==> src/rtl/alu_issue_arbiter_pkg.sv <==
// Shared constants for the alu issue arbiter: MIPS opcodes/functs the alu decodes and flag bit positions.
package alu_issue_arbiter_pkg;
    localparam int DATA_W = 32;
    localparam int FLAG_W = 3;

    localparam logic [5:0] OP_RTYPE = 6'b000000;
    localparam logic [5:0] OP_BEQ   = 6'b000100;
    localparam logic [5:0] OP_BNE   = 6'b000101;
    localparam logic [5:0] OP_ADDI  = 6'b001000;
    localparam logic [5:0] OP_ANDI  = 6'b001100;
    localparam logic [5:0] OP_ORI   = 6'b001101;

    localparam logic [5:0] FN_SLL  = 6'h00;
    localparam logic [5:0] FN_SRL  = 6'h02;
    localparam logic [5:0] FN_ADD  = 6'h20;
    localparam logic [5:0] FN_ADDU = 6'h21;
    localparam logic [5:0] FN_SUB  = 6'h22;
    localparam logic [5:0] FN_SUBU = 6'h23;
    localparam logic [5:0] FN_AND  = 6'h24;
    localparam logic [5:0] FN_OR   = 6'h25;
    localparam logic [5:0] FN_XOR  = 6'h26;
    localparam logic [5:0] FN_NOR  = 6'h27;
    localparam logic [5:0] FN_SLT  = 6'h2A;
    localparam logic [5:0] FN_SLTU = 6'h2B;

    localparam int FLG_ZERO = 0;
    localparam int FLG_OVF  = 1;
    localparam int FLG_NEG  = 2;
endpackage

==> src/rtl/alu_issue_arbiter_alu.sv <==
// Combinational MIPS alu: decodes opcode/funct, produces result plus zero/overflow/negative flags.
module alu
    import alu_issue_arbiter_pkg::*;
(
    input  logic [DATA_W-1:0] instr,
    input  logic [DATA_W-1:0] a,
    input  logic [DATA_W-1:0] b,
    output logic [DATA_W-1:0] result,
    output logic [FLAG_W-1:0] flags
);
    logic [5:0]        op, fn;
    logic [4:0]        shamt;
    logic [DATA_W-1:0] imm_s, imm_z;
    logic              is_add, is_sub;
    logic              unused_fields;

    assign op    = instr[31:26];
    assign fn    = instr[5:0];
    assign shamt = instr[10:6];
    assign imm_s = {{16{instr[15]}}, instr[15:0]};
    assign imm_z = {16'h0000, instr[15:0]};
    assign unused_fields = ^instr[25:16];

    always_comb begin
        result = '0;
        is_add = 1'b0;
        is_sub = 1'b0;
        case (op)
            OP_RTYPE: case (fn)
                FN_SLL:  result = b << shamt;
                FN_SRL:  result = b >> shamt;
                FN_ADD:  begin result = a + b; is_add = 1'b1; end
                FN_ADDU: result = a + b;
                FN_SUB:  begin result = a - b; is_sub = 1'b1; end
                FN_SUBU: result = a - b;
                FN_AND:  result = a & b;
                FN_OR:   result = a | b;
                FN_XOR:  result = a ^ b;
                FN_NOR:  result = ~(a | b);
                FN_SLT:  result = {31'd0, $signed(a) < $signed(b)};
                FN_SLTU: result = {31'd0, a < b};
                default: result = '0;
            endcase
            // branches compare by subtraction; zero flag drives the decision
            OP_BEQ, OP_BNE: begin result = a - b; is_sub = 1'b1; end
            OP_ADDI: result = a + imm_s;
            OP_ANDI: result = a & imm_z;
            OP_ORI:  result = a | imm_z;
            default: result = '0;
        endcase
    end

    always_comb begin
        flags           = '0;
        flags[FLG_ZERO] = (result == '0);
        flags[FLG_NEG]  = result[DATA_W-1];
        flags[FLG_OVF]  = (is_add & (a[DATA_W-1] == b[DATA_W-1]) & (result[DATA_W-1] != a[DATA_W-1]))
                        | (is_sub & (a[DATA_W-1] != b[DATA_W-1]) & (result[DATA_W-1] != a[DATA_W-1]));
    end
endmodule

==> src/rtl/alu_issue_arbiter_rr_arb2.sv <==
// Two-way round-robin arbiter; FIXED_PRI=1 makes requester 0 always win.
module rr_arb2 #(
    parameter bit FIXED_PRI = 1'b0
) (
    input  logic       clk,
    input  logic       reset,
    input  logic [1:0] valid,
    input  logic       enable,
    output logic [1:0] grant
);
    logic rr;
    logic pick0;

    // rr=0 prefers requester 0, rr=1 prefers requester 1
    assign pick0    = FIXED_PRI ? valid[0] : (valid[0] & (~valid[1] | ~rr));
    assign grant[0] = enable & pick0;
    assign grant[1] = enable & valid[1] & ~pick0;

    always_ff @(posedge clk or posedge reset) begin
        if (reset)
            rr <= 1'b0;
        else if (|grant)
            rr <= grant[0];
    end
endmodule

==> src/rtl/alu_issue_arbiter.sv <==
// Shares one alu between execute (req0) and branch/address unit (req1); result held in a one-entry output register.
module alu_issue_arbiter
    import alu_issue_arbiter_pkg::*;
#(
    parameter int TAG_W     = 4,
    parameter bit FIXED_PRI = 1'b0
) (
    input  logic              clk,
    input  logic              reset,
    input  logic              req0_valid,
    input  logic [31:0]       req0_instr,
    input  logic [31:0]       req0_rega,
    input  logic [31:0]       req0_regb,
    input  logic [TAG_W-1:0]  req0_tag,
    output logic              req0_ready,
    input  logic              req1_valid,
    input  logic [31:0]       req1_instr,
    input  logic [31:0]       req1_rega,
    input  logic [31:0]       req1_regb,
    input  logic [TAG_W-1:0]  req1_tag,
    output logic              req1_ready,
    output logic              out_valid,
    input  logic              out_ready,
    output logic [31:0]       out_result,
    output logic [2:0]        out_flags,
    output logic              out_src,
    output logic [TAG_W-1:0]  out_tag,
    output logic              out_br_taken
);
    logic                        can_accept;
    logic [1:0]                  grant;
    logic                        sel;
    logic [1:0][DATA_W-1:0]      instr_v, rega_v, regb_v;
    logic [1:0][TAG_W-1:0]       tag_v;
    logic [DATA_W-1:0]           alu_result;
    logic [FLAG_W-1:0]           alu_flags;
    logic [5:0]                  op;
    logic                        br_taken;

    assign can_accept = ~out_valid | out_ready;

    rr_arb2 #(.FIXED_PRI(FIXED_PRI)) u_arb (
        .clk    (clk),
        .reset  (reset),
        .valid  ({req1_valid, req0_valid}),
        .enable (can_accept),
        .grant  (grant)
    );

    assign req0_ready = grant[0];
    assign req1_ready = grant[1];
    assign sel        = grant[1];

    assign instr_v = {req1_instr, req0_instr};
    assign rega_v  = {req1_rega,  req0_rega};
    assign regb_v  = {req1_regb,  req0_regb};
    assign tag_v   = {req1_tag,   req0_tag};

    alu u_alu (
        .instr  (instr_v[sel]),
        .a      (rega_v[sel]),
        .b      (regb_v[sel]),
        .result (alu_result),
        .flags  (alu_flags)
    );

    assign op       = instr_v[sel][31:26];
    assign br_taken = ((op == OP_BEQ) &  alu_flags[FLG_ZERO])
                    | ((op == OP_BNE) & ~alu_flags[FLG_ZERO]);

    // data fields only move on a grant, so a drain leaves the last entry visible
    always_ff @(posedge clk or posedge reset) begin
        if (reset) begin
            out_valid    <= 1'b0;
            out_result   <= '0;
            out_flags    <= '0;
            out_src      <= 1'b0;
            out_tag      <= '0;
            out_br_taken <= 1'b0;
        end else if (|grant) begin
            out_valid    <= 1'b1;
            out_result   <= alu_result;
            out_flags    <= alu_flags;
            out_src      <= sel;
            out_tag      <= tag_v[sel];
            out_br_taken <= br_taken;
        end else if (out_ready) begin
            out_valid    <= 1'b0;
        end
    end
endmodule
==> config.mk <==
export PLATFORM = ihp-sg13g2
export DESIGN_NAME = alu_issue_arbiter
export DESIGN_NICKNAME = d
export VERILOG_FILES = /design/src/rtl/alu_issue_arbiter_pkg.sv /design/src/rtl/alu_issue_arbiter_alu.sv /design/src/rtl/alu_issue_arbiter_rr_arb2.sv /design/src/rtl/alu_issue_arbiter.sv
export SDC_FILE = /design/constraint.sdc
export NUM_CORES = 1
export LEC_CHECK = 0
export ABC_CLOCK_PERIOD_IN_PS = 3300
export BUFFER_PORTS_ARGS = -buffer_cell sg13g2_buf_2
export CAP_MARGIN = 20
export CORE_UTILIZATION = 50
export DETAILED_ROUTE_END_ITERATION = 16
export PLACE_DENSITY_LB_ADDON = 0.3
export REMOVE_ABC_BUFFERS = 1
export SLEW_MARGIN = 20
export SYNTH_ARGS = -nofsm -noshare
export SYNTH_HDL_FRONTEND = slang
export SYNTH_SLANG_ARGS = --single-unit
==> constraint.sdc <==
create_clock -name clk -period 3.3 [get_ports clk]
set_clock_uncertainty 0.05 [all_clocks]
set_input_delay 0.165 -clock clk [delete_from_list [all_inputs] [get_ports clk]]
set_output_delay 0.165 -clock clk [all_outputs]
set_load 0.005 [all_outputs]
==> metrics, run 1 <==
Initial Util=50.9%; top cells by area, synth=mux2_1 17%, o21ai_1 7.4%, nand2_1 6.2%; CTS Buffer Depth=2; Post-Place Worst Slack=-0.574 ns; Startpoint Class=flip-flop; sequential area share after synthesis=under 10%; chip height=about 310 microns; largest net degree at the start of global routing=9; slew margin rel.=between 80% and 90%; commonest non-fill, non-tap cell in the layout=buf_1; RSZ-0062 raised after global routing=yes; status=finished, violations left; Nets=between 4k and 5k; antenna viol nets, final=0; Distinct cells, synth=41; DR vias/cell=a little over 7; Yosys top cell area share=between 10% and 20%; area of the core=75100 sq um; row count=72; clock transition at the registers of the reported paths=about 0.03 ns; clock buffer count from CTS=9; post-layout min period=about 3.7 ns; Metal3 WL=68100 microns; H-Tree Depth=3; CP peak stage delay=approximately 0.21 ns; first-pass GRT wire length=214000 microns; Well Taps=0; max-fanout violation count=0; ratio of cells with drive above 1 in the final layout=between 10% and 20%; most frequent cells in the layout=936 x buf_1, 416 x buf_2, 343 x mux2_1; I/O Pins=approximately 250; vias in the first global route=28.7k; worst slew pin tran=between 0.4 and 0.5 ns; data required time of the worst path=~3.3 ns; clk sink count=42; drc violations=0; Critical Path Most Common Cell=buf_1; origin of the critical flop-to-flop path=u_arb.rr; Max Used Layer=Metal5; R2R setup slack=-0.45 ns; Pre-antenna DRT Iters=5; grt ovf=0; WS Path Type=reg -> reg; worst min-delay path startpoint=req0_tag[0]; main flop type after synthesis=dfrbpq_1; Critical Path Fanout Max=8; Max Slew Vio Count=0; Setup crit end kind=flip-flop; gpl congestion=0.687; Worst VDD drop=approximately 0.0034 V; final hold vios=0; PnR worst setup slack=-0.448 ns; Horiz. Die Dim=just over 300 microns; synth warn=1; Synth Instances=3405; overall routing resource usage=19.1%; Filler cells=around 4.2k; routed len/inst=roughly 34 microns; Crit. Startpoint=u_arb.rr; period utilisation layout=114%; failing checks=negative setup slack; cts hold-fix bufs=0; Synth area leader=mux2_1; initial antenna violation count=1; leak pwr=between 2000 and 2500 nW; Mapped Area=~38000 sq um; Crit-path slowest cell=a221oi_1; pwr/cell area=around 98 nW/um^2; #FFs+latches synth=42; CP arrival=3.75 ns; Metal4 WL post-DR=roughly 22000 microns; max cap viols=0; fmax=around 270 MHz; placed inst area=45100 sq um; Iter 0 DRT Violations=approximately 3.7k; CTS tree=done; HP Class=in -> reg; worst skew pair latency=0.17 ns; Root Driver=buf_8; final setup vio count=4; Design Area, Final=roughly 47000 sq um; Avg Inst Size Synth=roughly 11 sq um; Area Overhead vs Synth=22.6%; WL final=approximately 150000 microns; Via Count=~31k; PortBufs=about 230; WL Metal2=about 57000 microns; die area=~97000 sq um; DPL Wire Length=129000 microns
## report_power, final
| part | internal [mW] | switching (mW) |
|---|---|---|
| sequential | 0.745 | 0.0136 |
| combinational | 1.53 | 1.95 |
| clock | 0.206 | 0.132 |
## flip-flops by register name (all words and copies together) (netlist names)
register,count
out_br_taken,1
out_flags,2
out_result,32
out_src,1
out_tag,4
out_valid,1
u_arb.rr,1
## synth_stat cells, types with 8 or more instances
| library cell | instances |
|---|---|
| mux2_1 | 364 |
| nand2_1 | 328 |
| nor2_1 | 315 |
| o21ai_1 | 310 |
| buf_1 | 257 |
| a21oi_1 | 244 |
| buf_2 | 145 |
| nand3_1 | 135 |
| nor3_1 | 130 |
| a221oi_1 | 115 |
| inv_1 | 115 |
| xnor2_1 | 104 |
| a22oi_1 | 83 |
| and2_1 | 79 |
| nand2b_1 | 72 |
| nand4_1 | 68 |
| a21o_1 | 65 |
| or2_1 | 59 |
| nor2b_1 | 57 |
| xor2_1 | 50 |
| buf_4 | 43 |
| dfrbpq_1 | 42 |
| buf_8 | 38 |
| nor4_1 | 37 |
| and3_1 | 32 |
| mux4_1 | 29 |
| and4_1 | 19 |
| nand3b_1 | 19 |
| or3_1 | 14 |
| or4_1 | 8 |
## kinds of logic after synthesis
family | synth area share (%)
AND/OR/NAND/NOR | 31.7
AO/OA/AOI/OAI | 22.1
buffers and inverters | 14.7
multiplexers | 20.3
XOR/XNOR | 5.85
flip-flops | 5.38
## metrics by stage
step | power, mW | hold WS (ns) | TNS, ns | util [%] | cells
6_report | 4.58 | 0.118 | -1.31 | 62.4 | 4403
4_1_cts | 4.35 | 0.112 | -0.375 | 61.2 | 4354
3_3_place_gp | 3.85 | 0.221 | -1.79 | 60.0 | 4301
5_1_grt | 4.78 | 0.111 | -2.24 | 62.4 | 4403
2_1_floorplan | 2.71 | 0.214 | -283.44 | - | 2916
3_5_place_dp | 3.93 | 0.225 | -1.85 | 60.1 | 4303
## critical path, delay by kind of cell, from the launching register on
| family | cells | cell delay, ns |
|---|---|---|
| buffers and inverters | 23 | 1.95 |
| AOI/OAI and AO/OA | 5 | 0.77 |
| and+or+nand+nor | 5 | 0.57 |
| DFF | 1 | 0.18 |
| xor gates and xnor gates | 1 | 0.12 |
## cell type report
type | count | area (sq um) | share of cell area (%)
Antenna cell | 1 | 5.44 | 0.0116
Clock buffer | 9 | 212 | 0.453
Clock inverter | 6 | 32.7 | 0.0697
Inverter | 116 | 660 | 1.41
Multi-Input combinational cell | 2758 | 30800 | 65.6
Sequential cell | 42 | 2060 | 4.39
Timing Repair Buffer | 1471 | 13100 | 28.0
## metal layers
layer / GRT usage [%] / vias to the layer above
Metal4: 3.69 / 215
Metal1: - / 13900
Metal3: 31.6 / 2998
Metal5: 0.583 / -
Metal2: 41.8 / 14300
## final timing paths
kind	end	depth (start not counted)
worst max-delay path	out_result[10]	34
worst min-delay path	out_tag[0]	3
worst max register to register	out_result[10]	34
worst min register to register	out_result[22]	2
max in group asynchronous	out_result[8]	4
min in group asynchronous	out_result[10]	2
## repair_timing
action,in CTS,in global routing
pin swaps,46,67
setup endpoints to repair,5,11
resized for setup,73,79
gates cloned,0,0
setup buffers,36,55
Power figures use the tool's default switching activity.
==> inputs of run 2 (changes only) <==
==> constraint.sdc (replaced) <==
create_clock -name clk -period 3.3 [get_ports clk]
set_clock_uncertainty 0.05 [all_clocks]
set_input_delay 0.495 -clock clk [delete_from_list [all_inputs] [get_ports clk]]
set_output_delay 0.495 -clock clk [all_outputs]
set_load 0.005 [all_outputs]
==> run 2 against run 1 <==
Effect of this change: the run still ends with negative setup slack unresolved; worst hold slack better by 0.11 ns; wire length increased by 2.4%; register-to-register slack better by 0.19 ns; largest cell class unchanged; fmax is essentially flat; highest routed layer unchanged; count of clock-buffer cells in the layout stayed put.
==> metrics, run 2 (synthesis results as in run 1) <==
status=finished, violations left; failing checks=negative setup slack; Largest Register=out_result; Filler cells=slightly above 4k; commonest non-fill, non-tap cell in the layout=buf_1; Root Driver=buf_8; Final Power=roughly 4.7 mW; max-fanout violation count=0; Non-Filler Instances=roughly 4.8k; max cap viols=0; antenna viol nets, final=0; Max Used Layer=Metal5; Horiz. Die Dim=roughly 310 microns; drc violations=0; CP peak stage delay=roughly 0.24 ns; post-layout min period=3.75 ns; Crit-path slowest cell=nand4_1; R2R setup slack=-0.26 ns; PortBufs=228; H-Tree Depth=3; DR vias/cell=6.90; row count=72; Worst VDD drop=between 0.005 and 0.006 V; area of the core=between 70000 and 80000 sq um; clock transition at the registers of the reported paths=about 0.03 ns; initial antenna violation count=1; final hold vios=0; WL Metal2=58700 microns; Pre-antenna DRT Iters=5; sequential share of power=between 10% and 20%; Critical Path Most Common Cell=buf_1; gpl congestion=0.688; clk sink count=42; RSZ-0062 raised after global routing=yes; ratio of cells with drive above 1 in the final layout=about 14%; total negative setup slack=-2.07 ns; CTS tree=done; switching share of power=between 40% and 50%; Setup crit end kind=flip-flop; worst slew pin tran=0.533 ns; fmax=about 270 MHz; internal power=2.60 mW; cts hold-fix bufs=0; WS Path Type=in -> reg; I/O Pins=~250; Area Overhead vs Synth=30.8%; WL final=154000 microns; CP arrival=3.74 ns; clock buffer count from CTS=9; Max Slew Vio Count=0; Nets=between 4k and 5k; worst r2r dst=out_result[22]; Critical Path Fanout Max=6; Iter 0 DRT Violations=3975; most frequent cells in the layout=1240 x buf_1, 478 x buf_2, 353 x mux2_1; Metal3 WL=between 60000 and 70000 microns; overall routing resource usage=between 15 and 20%; CP delay by family, top=buffers and inverters; Hold EP=out_result[13]; DPL Wire Length=133000 microns; Metal4 WL post-DR=23700 microns; Via Count=between 30k and 40k; sw power=about 2.1 mW; Largest register FFs=32; worst skew pair latency=approximately 0.17 ns; routed len/inst=about 32 microns; combinational power share=just under 80%; depth of the most critical reg-to-reg path=33; Clock Power Share=a little over 7%; Initial Util=between 50 and 60%; vias in the first global route=30.0k; slew margin rel.=between 70% and 80%; die area=97000 sq um; largest registers=out_result: 32 flops, out_tag: 4 flops, out_flags: 2 flops; Core Util, Final=between 60% and 70%; PnR worst setup slack=-0.446 ns; Inst Count DP=~4.7k; first-pass GRT wire length=222000 microns; grt ovf=0; final setup vio count=7; origin of the critical flop-to-flop path=u_arb.rr; Well Taps=0; Hold Path Cell Cnt=2; Startpoint Class=primary input; HP Class=reg -> reg; largest net degree at the start of global routing=9; CTS Buffer Depth=2; leak pwr=approximately 1900 nW; data required time of the worst path=between 3 and 4 ns; critical path buffer and inverter count=21; period utilisation layout=114%; chip height=312 microns; worst min-delay path startpoint=out_result[13]; pwr/cell area=around 95 nW/um^2
[run 2: cell count changes in the layout (fill, tap and decap cells not counted), moves of 3 or more]
cell	previous run	this run
a21oi_1	239	236
a21oi_2	7	10
buf_1	936	1240
buf_16	10	14
buf_2	416	478
buf_4	50	56
buf_8	68	73
mux2_1	343	353
mux2_2	23	13
nor2b_1	56	53
nor2b_2	2	5
[run 2: worst reg2reg max path, delay by kind of cell, from the launching register on]
family / cells / stage delay, ns
simple gates: 5 / 0.68
flops: 1 / 0.18
buf+inv: 23 / 1.76
mux: 2 / 0.37
compound gates: 3 / 0.42
[run 2: through the flow]
stage / hold WS [ns] / instance area [sq um] / worst slack [ns]
global placement: 0.220 / 48100 / -0.666
CTS: 0.233 / 49300 / -0.285
detailed placement: 0.225 / 48100 / -0.962
floorplan: 0.220 / 33300 / -8.08
finish: 0.230 / 50000 / -0.446
global route: 0.245 / 50000 / -0.620
[run 2: worst max path at each step]
stage / start / to / slack, ns / cells after the start
detailed placement: out_ready / out_br_taken / -0.96 / 25
finish: out_ready / out_result[22] / -0.45 / 31
floorplan: out_ready / out_br_taken / -8.08 / 17
global placement: out_ready / out_br_taken / -0.67 / 26
CTS: out_ready / out_br_taken / -0.29 / 26
global route: out_ready / out_result[22] / -0.62 / 33
[run 2: metal layers]
| metal | global-route usage, % | vias up |
|---|---|---|
| Metal1 | - | 14800 |
| Metal2 | 43.2 | 14800 |
| Metal3 | 32.2 | 3221 |
| Metal4 | 4.23 | 262 |
| Metal5 | 0.604 | - |
[run 2: power groups by stage]
| stage | Sequential (mW) | Clock [mW] | Combinational, mW |
|---|---|---|---|
| after floorplan | 0.763 | 0 | 1.94 |
| after global placement | 0.762 | 0 | 3.23 |
| after detailed placement | 0.764 | 0 | 3.33 |
| after CTS | 0.759 | 0.342 | 3.42 |
| after global routing | 0.761 | 0.363 | 3.84 |
| final | 0.758 | 0.338 | 3.64 |
[run 2: repair_timing]
action                     4_1_cts  5_1_grt
pin swaps                       57       69
setup buffers                   58       60
setup endpoints to repair       10       13
gates resized for setup         70       75
[run 2: cell type report]
| type | count | area [sq um] | area share, % |
|---|---|---|---|
| Multi-Input combinational cell | 2758 | 30800 | 61.5 |
| Clock buffer | 9 | 212 | 0.424 |
| Inverter | 116 | 660 | 1.32 |
| Antenna cell | 1 | 5.44 | 0.0109 |
| Sequential cell | 42 | 2060 | 4.11 |
| Clock inverter | 6 | 32.7 | 0.0653 |
| Timing Repair Buffer | 1852 | 16300 | 32.6 |
==> inputs of run 3 (changes only) <==
- SETUP_SLACK_MARGIN: unset -> 0.3
- SLEW_MARGIN: 20 -> unset
- SYNTH_HIERARCHICAL: unset -> 1
==> run 3 against run 2 <==
Effect of this change: the flow still finishes with violations (negative setup slack); count of clock-buffer cells in the layout unchanged; worst setup slack got worse by 1.4 ns; total power up 20%; global-route usage decreased by 1.4 points; worst hold slack better by 0.035 ns; first-iteration DRC count decreased by 35%; final area fell by 26%; core utilization rose by 2.5 points; critical path depth rose by 16; largest power group unchanged.
==> metrics, run 3 <==
status=finished, violations left; failing checks=negative setup slack; slew margin rel.=~81%; area of the core=between 50000 and 60000 sq um; Largest Register=out_result; Mapped Area=roughly 27000 sq um; Metal4 WL post-DR=between 15000 and 20000 microns; post-layout min period=approximately 5.2 ns; HP Class=reg -> reg; Initial Util=between 50% and 60%; Crit-path slowest cell=nand3_1; period utilisation layout=157%; H-Tree Depth=3; DPL Wire Length=between 80000 and 90000 microns; Horiz. Die Dim=around 270 microns; Critical Path Most Common Cell=buf_1; most frequent cells in the layout=911 x buf_1, 429 x buf_2, 265 x o21ai_1; largest registers=out_result: 32 flops, out_tag: 4 flops, out_flags: 3 flops; largest net degree at the start of global routing=9; first-pass GRT wire length=153000 microns; Startpoint Class=primary input; antenna viol nets, final=0; initial antenna violation count=0; RSZ-0062 raised after global routing=yes; Worst VDD drop=between 0.002 and 0.003 V; WL Metal2=43300 microns; Area Overhead vs Synth=37.0%; grt ovf=0; leak pwr=1280 nW; cts hold-fix bufs=0; Core Util, Final=between 60% and 70%; Setup crit end kind=flip-flop; clock buffer count from CTS=9; PnR worst setup slack=-1.87 ns; Inst Count DP=3199; die area=71400 sq um; WL final=105000 microns; final setup vio count=27; PortBufs=roughly 230; Pre-antenna DRT Iters=5; clk sink count=between 40 and 50; synth warn=5; chip height=approximately 270 microns; Final Power=5.70 mW; clock transition at the registers of the reported paths=0.04 ns; Iter 0 DRT Violations=2567; CTS tree=done; placed inst area=34400 sq um; vias in the first global route=between 20k and 25k; Largest register FFs=32; multi-input logic area=roughly 22000 sq um; Max Slew Vio Count=0; antenna fix cells=0; Well Taps=0; Non-Filler Instances=roughly 3.4k; Root Driver=buf_8; commonest non-fill, non-tap cell in the layout=buf_1; Critical Path Fanout Max=7; DR vias/cell=between 6 and 7; Synth Instances=2258; routed len/inst=between 30 and 40 microns; Avg Inst Size Synth=between 10 and 15 sq um; fmax=194 MHz; Max Used Layer=Metal5; worst skew pair latency=0.19 ns; WS Path Type=in -> reg; CP peak stage delay=0.26 ns; overall routing resource usage=18.3%; final hold vios=0; worst slew pin tran=approximately 0.49 ns; row count=between 60 and 70; CTS Buffer Depth=2; Via Count=around 23k; Nets=3583; Filler cells=2776; Hold Worst Slack=approximately 0.27 ns; data required time of the worst path=between 3 and 4 ns; pwr/cell area=roughly 150 nW/um^2; CP arrival=between 5 and 6 ns; drc violations=0; I/O Pins=~250; max-fanout violation count=0; register area=about 2100 sq um; Design Area, Final=36900 sq um; ratio of cells with drive above 1 in the final layout=18.9%; max cap viols=0; Metal3 WL=42100 microns; gpl congestion=around 0.64
## run 3: power by group
group | total, mW | switching [mW] | internal [mW]
logic | 4.47 | 2.40 | 2.06
clock network | 0.393 | 0.186 | 0.206
registers | 0.838 | 0.0259 | 0.812
total | 5.70 | 2.62 | 3.08
## run 3: per-stage QoR
stage               setup TNS (ns)  setup slack, ns
detailed placement          -19.43            -1.97
CTS                         -10.29            -1.28
global route                -23.00            -1.92
global placement            -16.50            -1.86
finish                      -17.25            -1.87
floorplan                   -97.01            -3.86
## run 3: layout make-up
type / count / share of cell area (%)
Clock buffer: 9 / 0.575
Clock inverter: 5 / 0.0737
Inverter: 71 / 1.06
Multi-Input combinational cell: 1820 / 58.8
Sequential cell: 43 / 5.70
Timing Repair Buffer: 1433 / 33.8
## run 3: timing repair
item / 4_1_cts / 5_1_grt
setup buffers: 133 / 35
pin swaps: 61 / 46
gates resized for setup: 127 / 87
setup endpoints to repair: 36 / 32
endpoints found under the hold margin: 0 / 0
## run 3: path summary, 6_finish.rpt
| check | cells after the start | to | startpoint | slack, ns |
|---|---|---|---|---|
| max | 47 | out_result[7] | out_ready | -1.87 |
| min | 2 | out_br_taken | out_br_taken | 0.27 |
| max reg2reg | 46 | out_result[7] | out_valid | -1.68 |
| min reg2reg | 2 | out_br_taken | out_br_taken | 0.27 |
| max in group asynchronous | 4 | out_result[23] | reset | 1.95 |
| min in group asynchronous | 2 | u_arb/rr | reset | 0.46 |
## run 3: worst max-delay path, delay by kind of cell
kind / cells / cell delay, ns
AO/OA/AOI/OAI: 2 / 0.44
AND/OR/NAND/NOR: 5 / 0.75
buffers and inverters: 36 / 2.87
multiplexers: 4 / 0.63
## run 3: routing by layer
metal | up-vias | global-route usage [%]
Metal4 | 175 | 5.12
Metal3 | 2277 | 26.9
Metal2 | 10400 | 43.5
Metal1 | 10400 | -
Metal5 | - | 0.0764
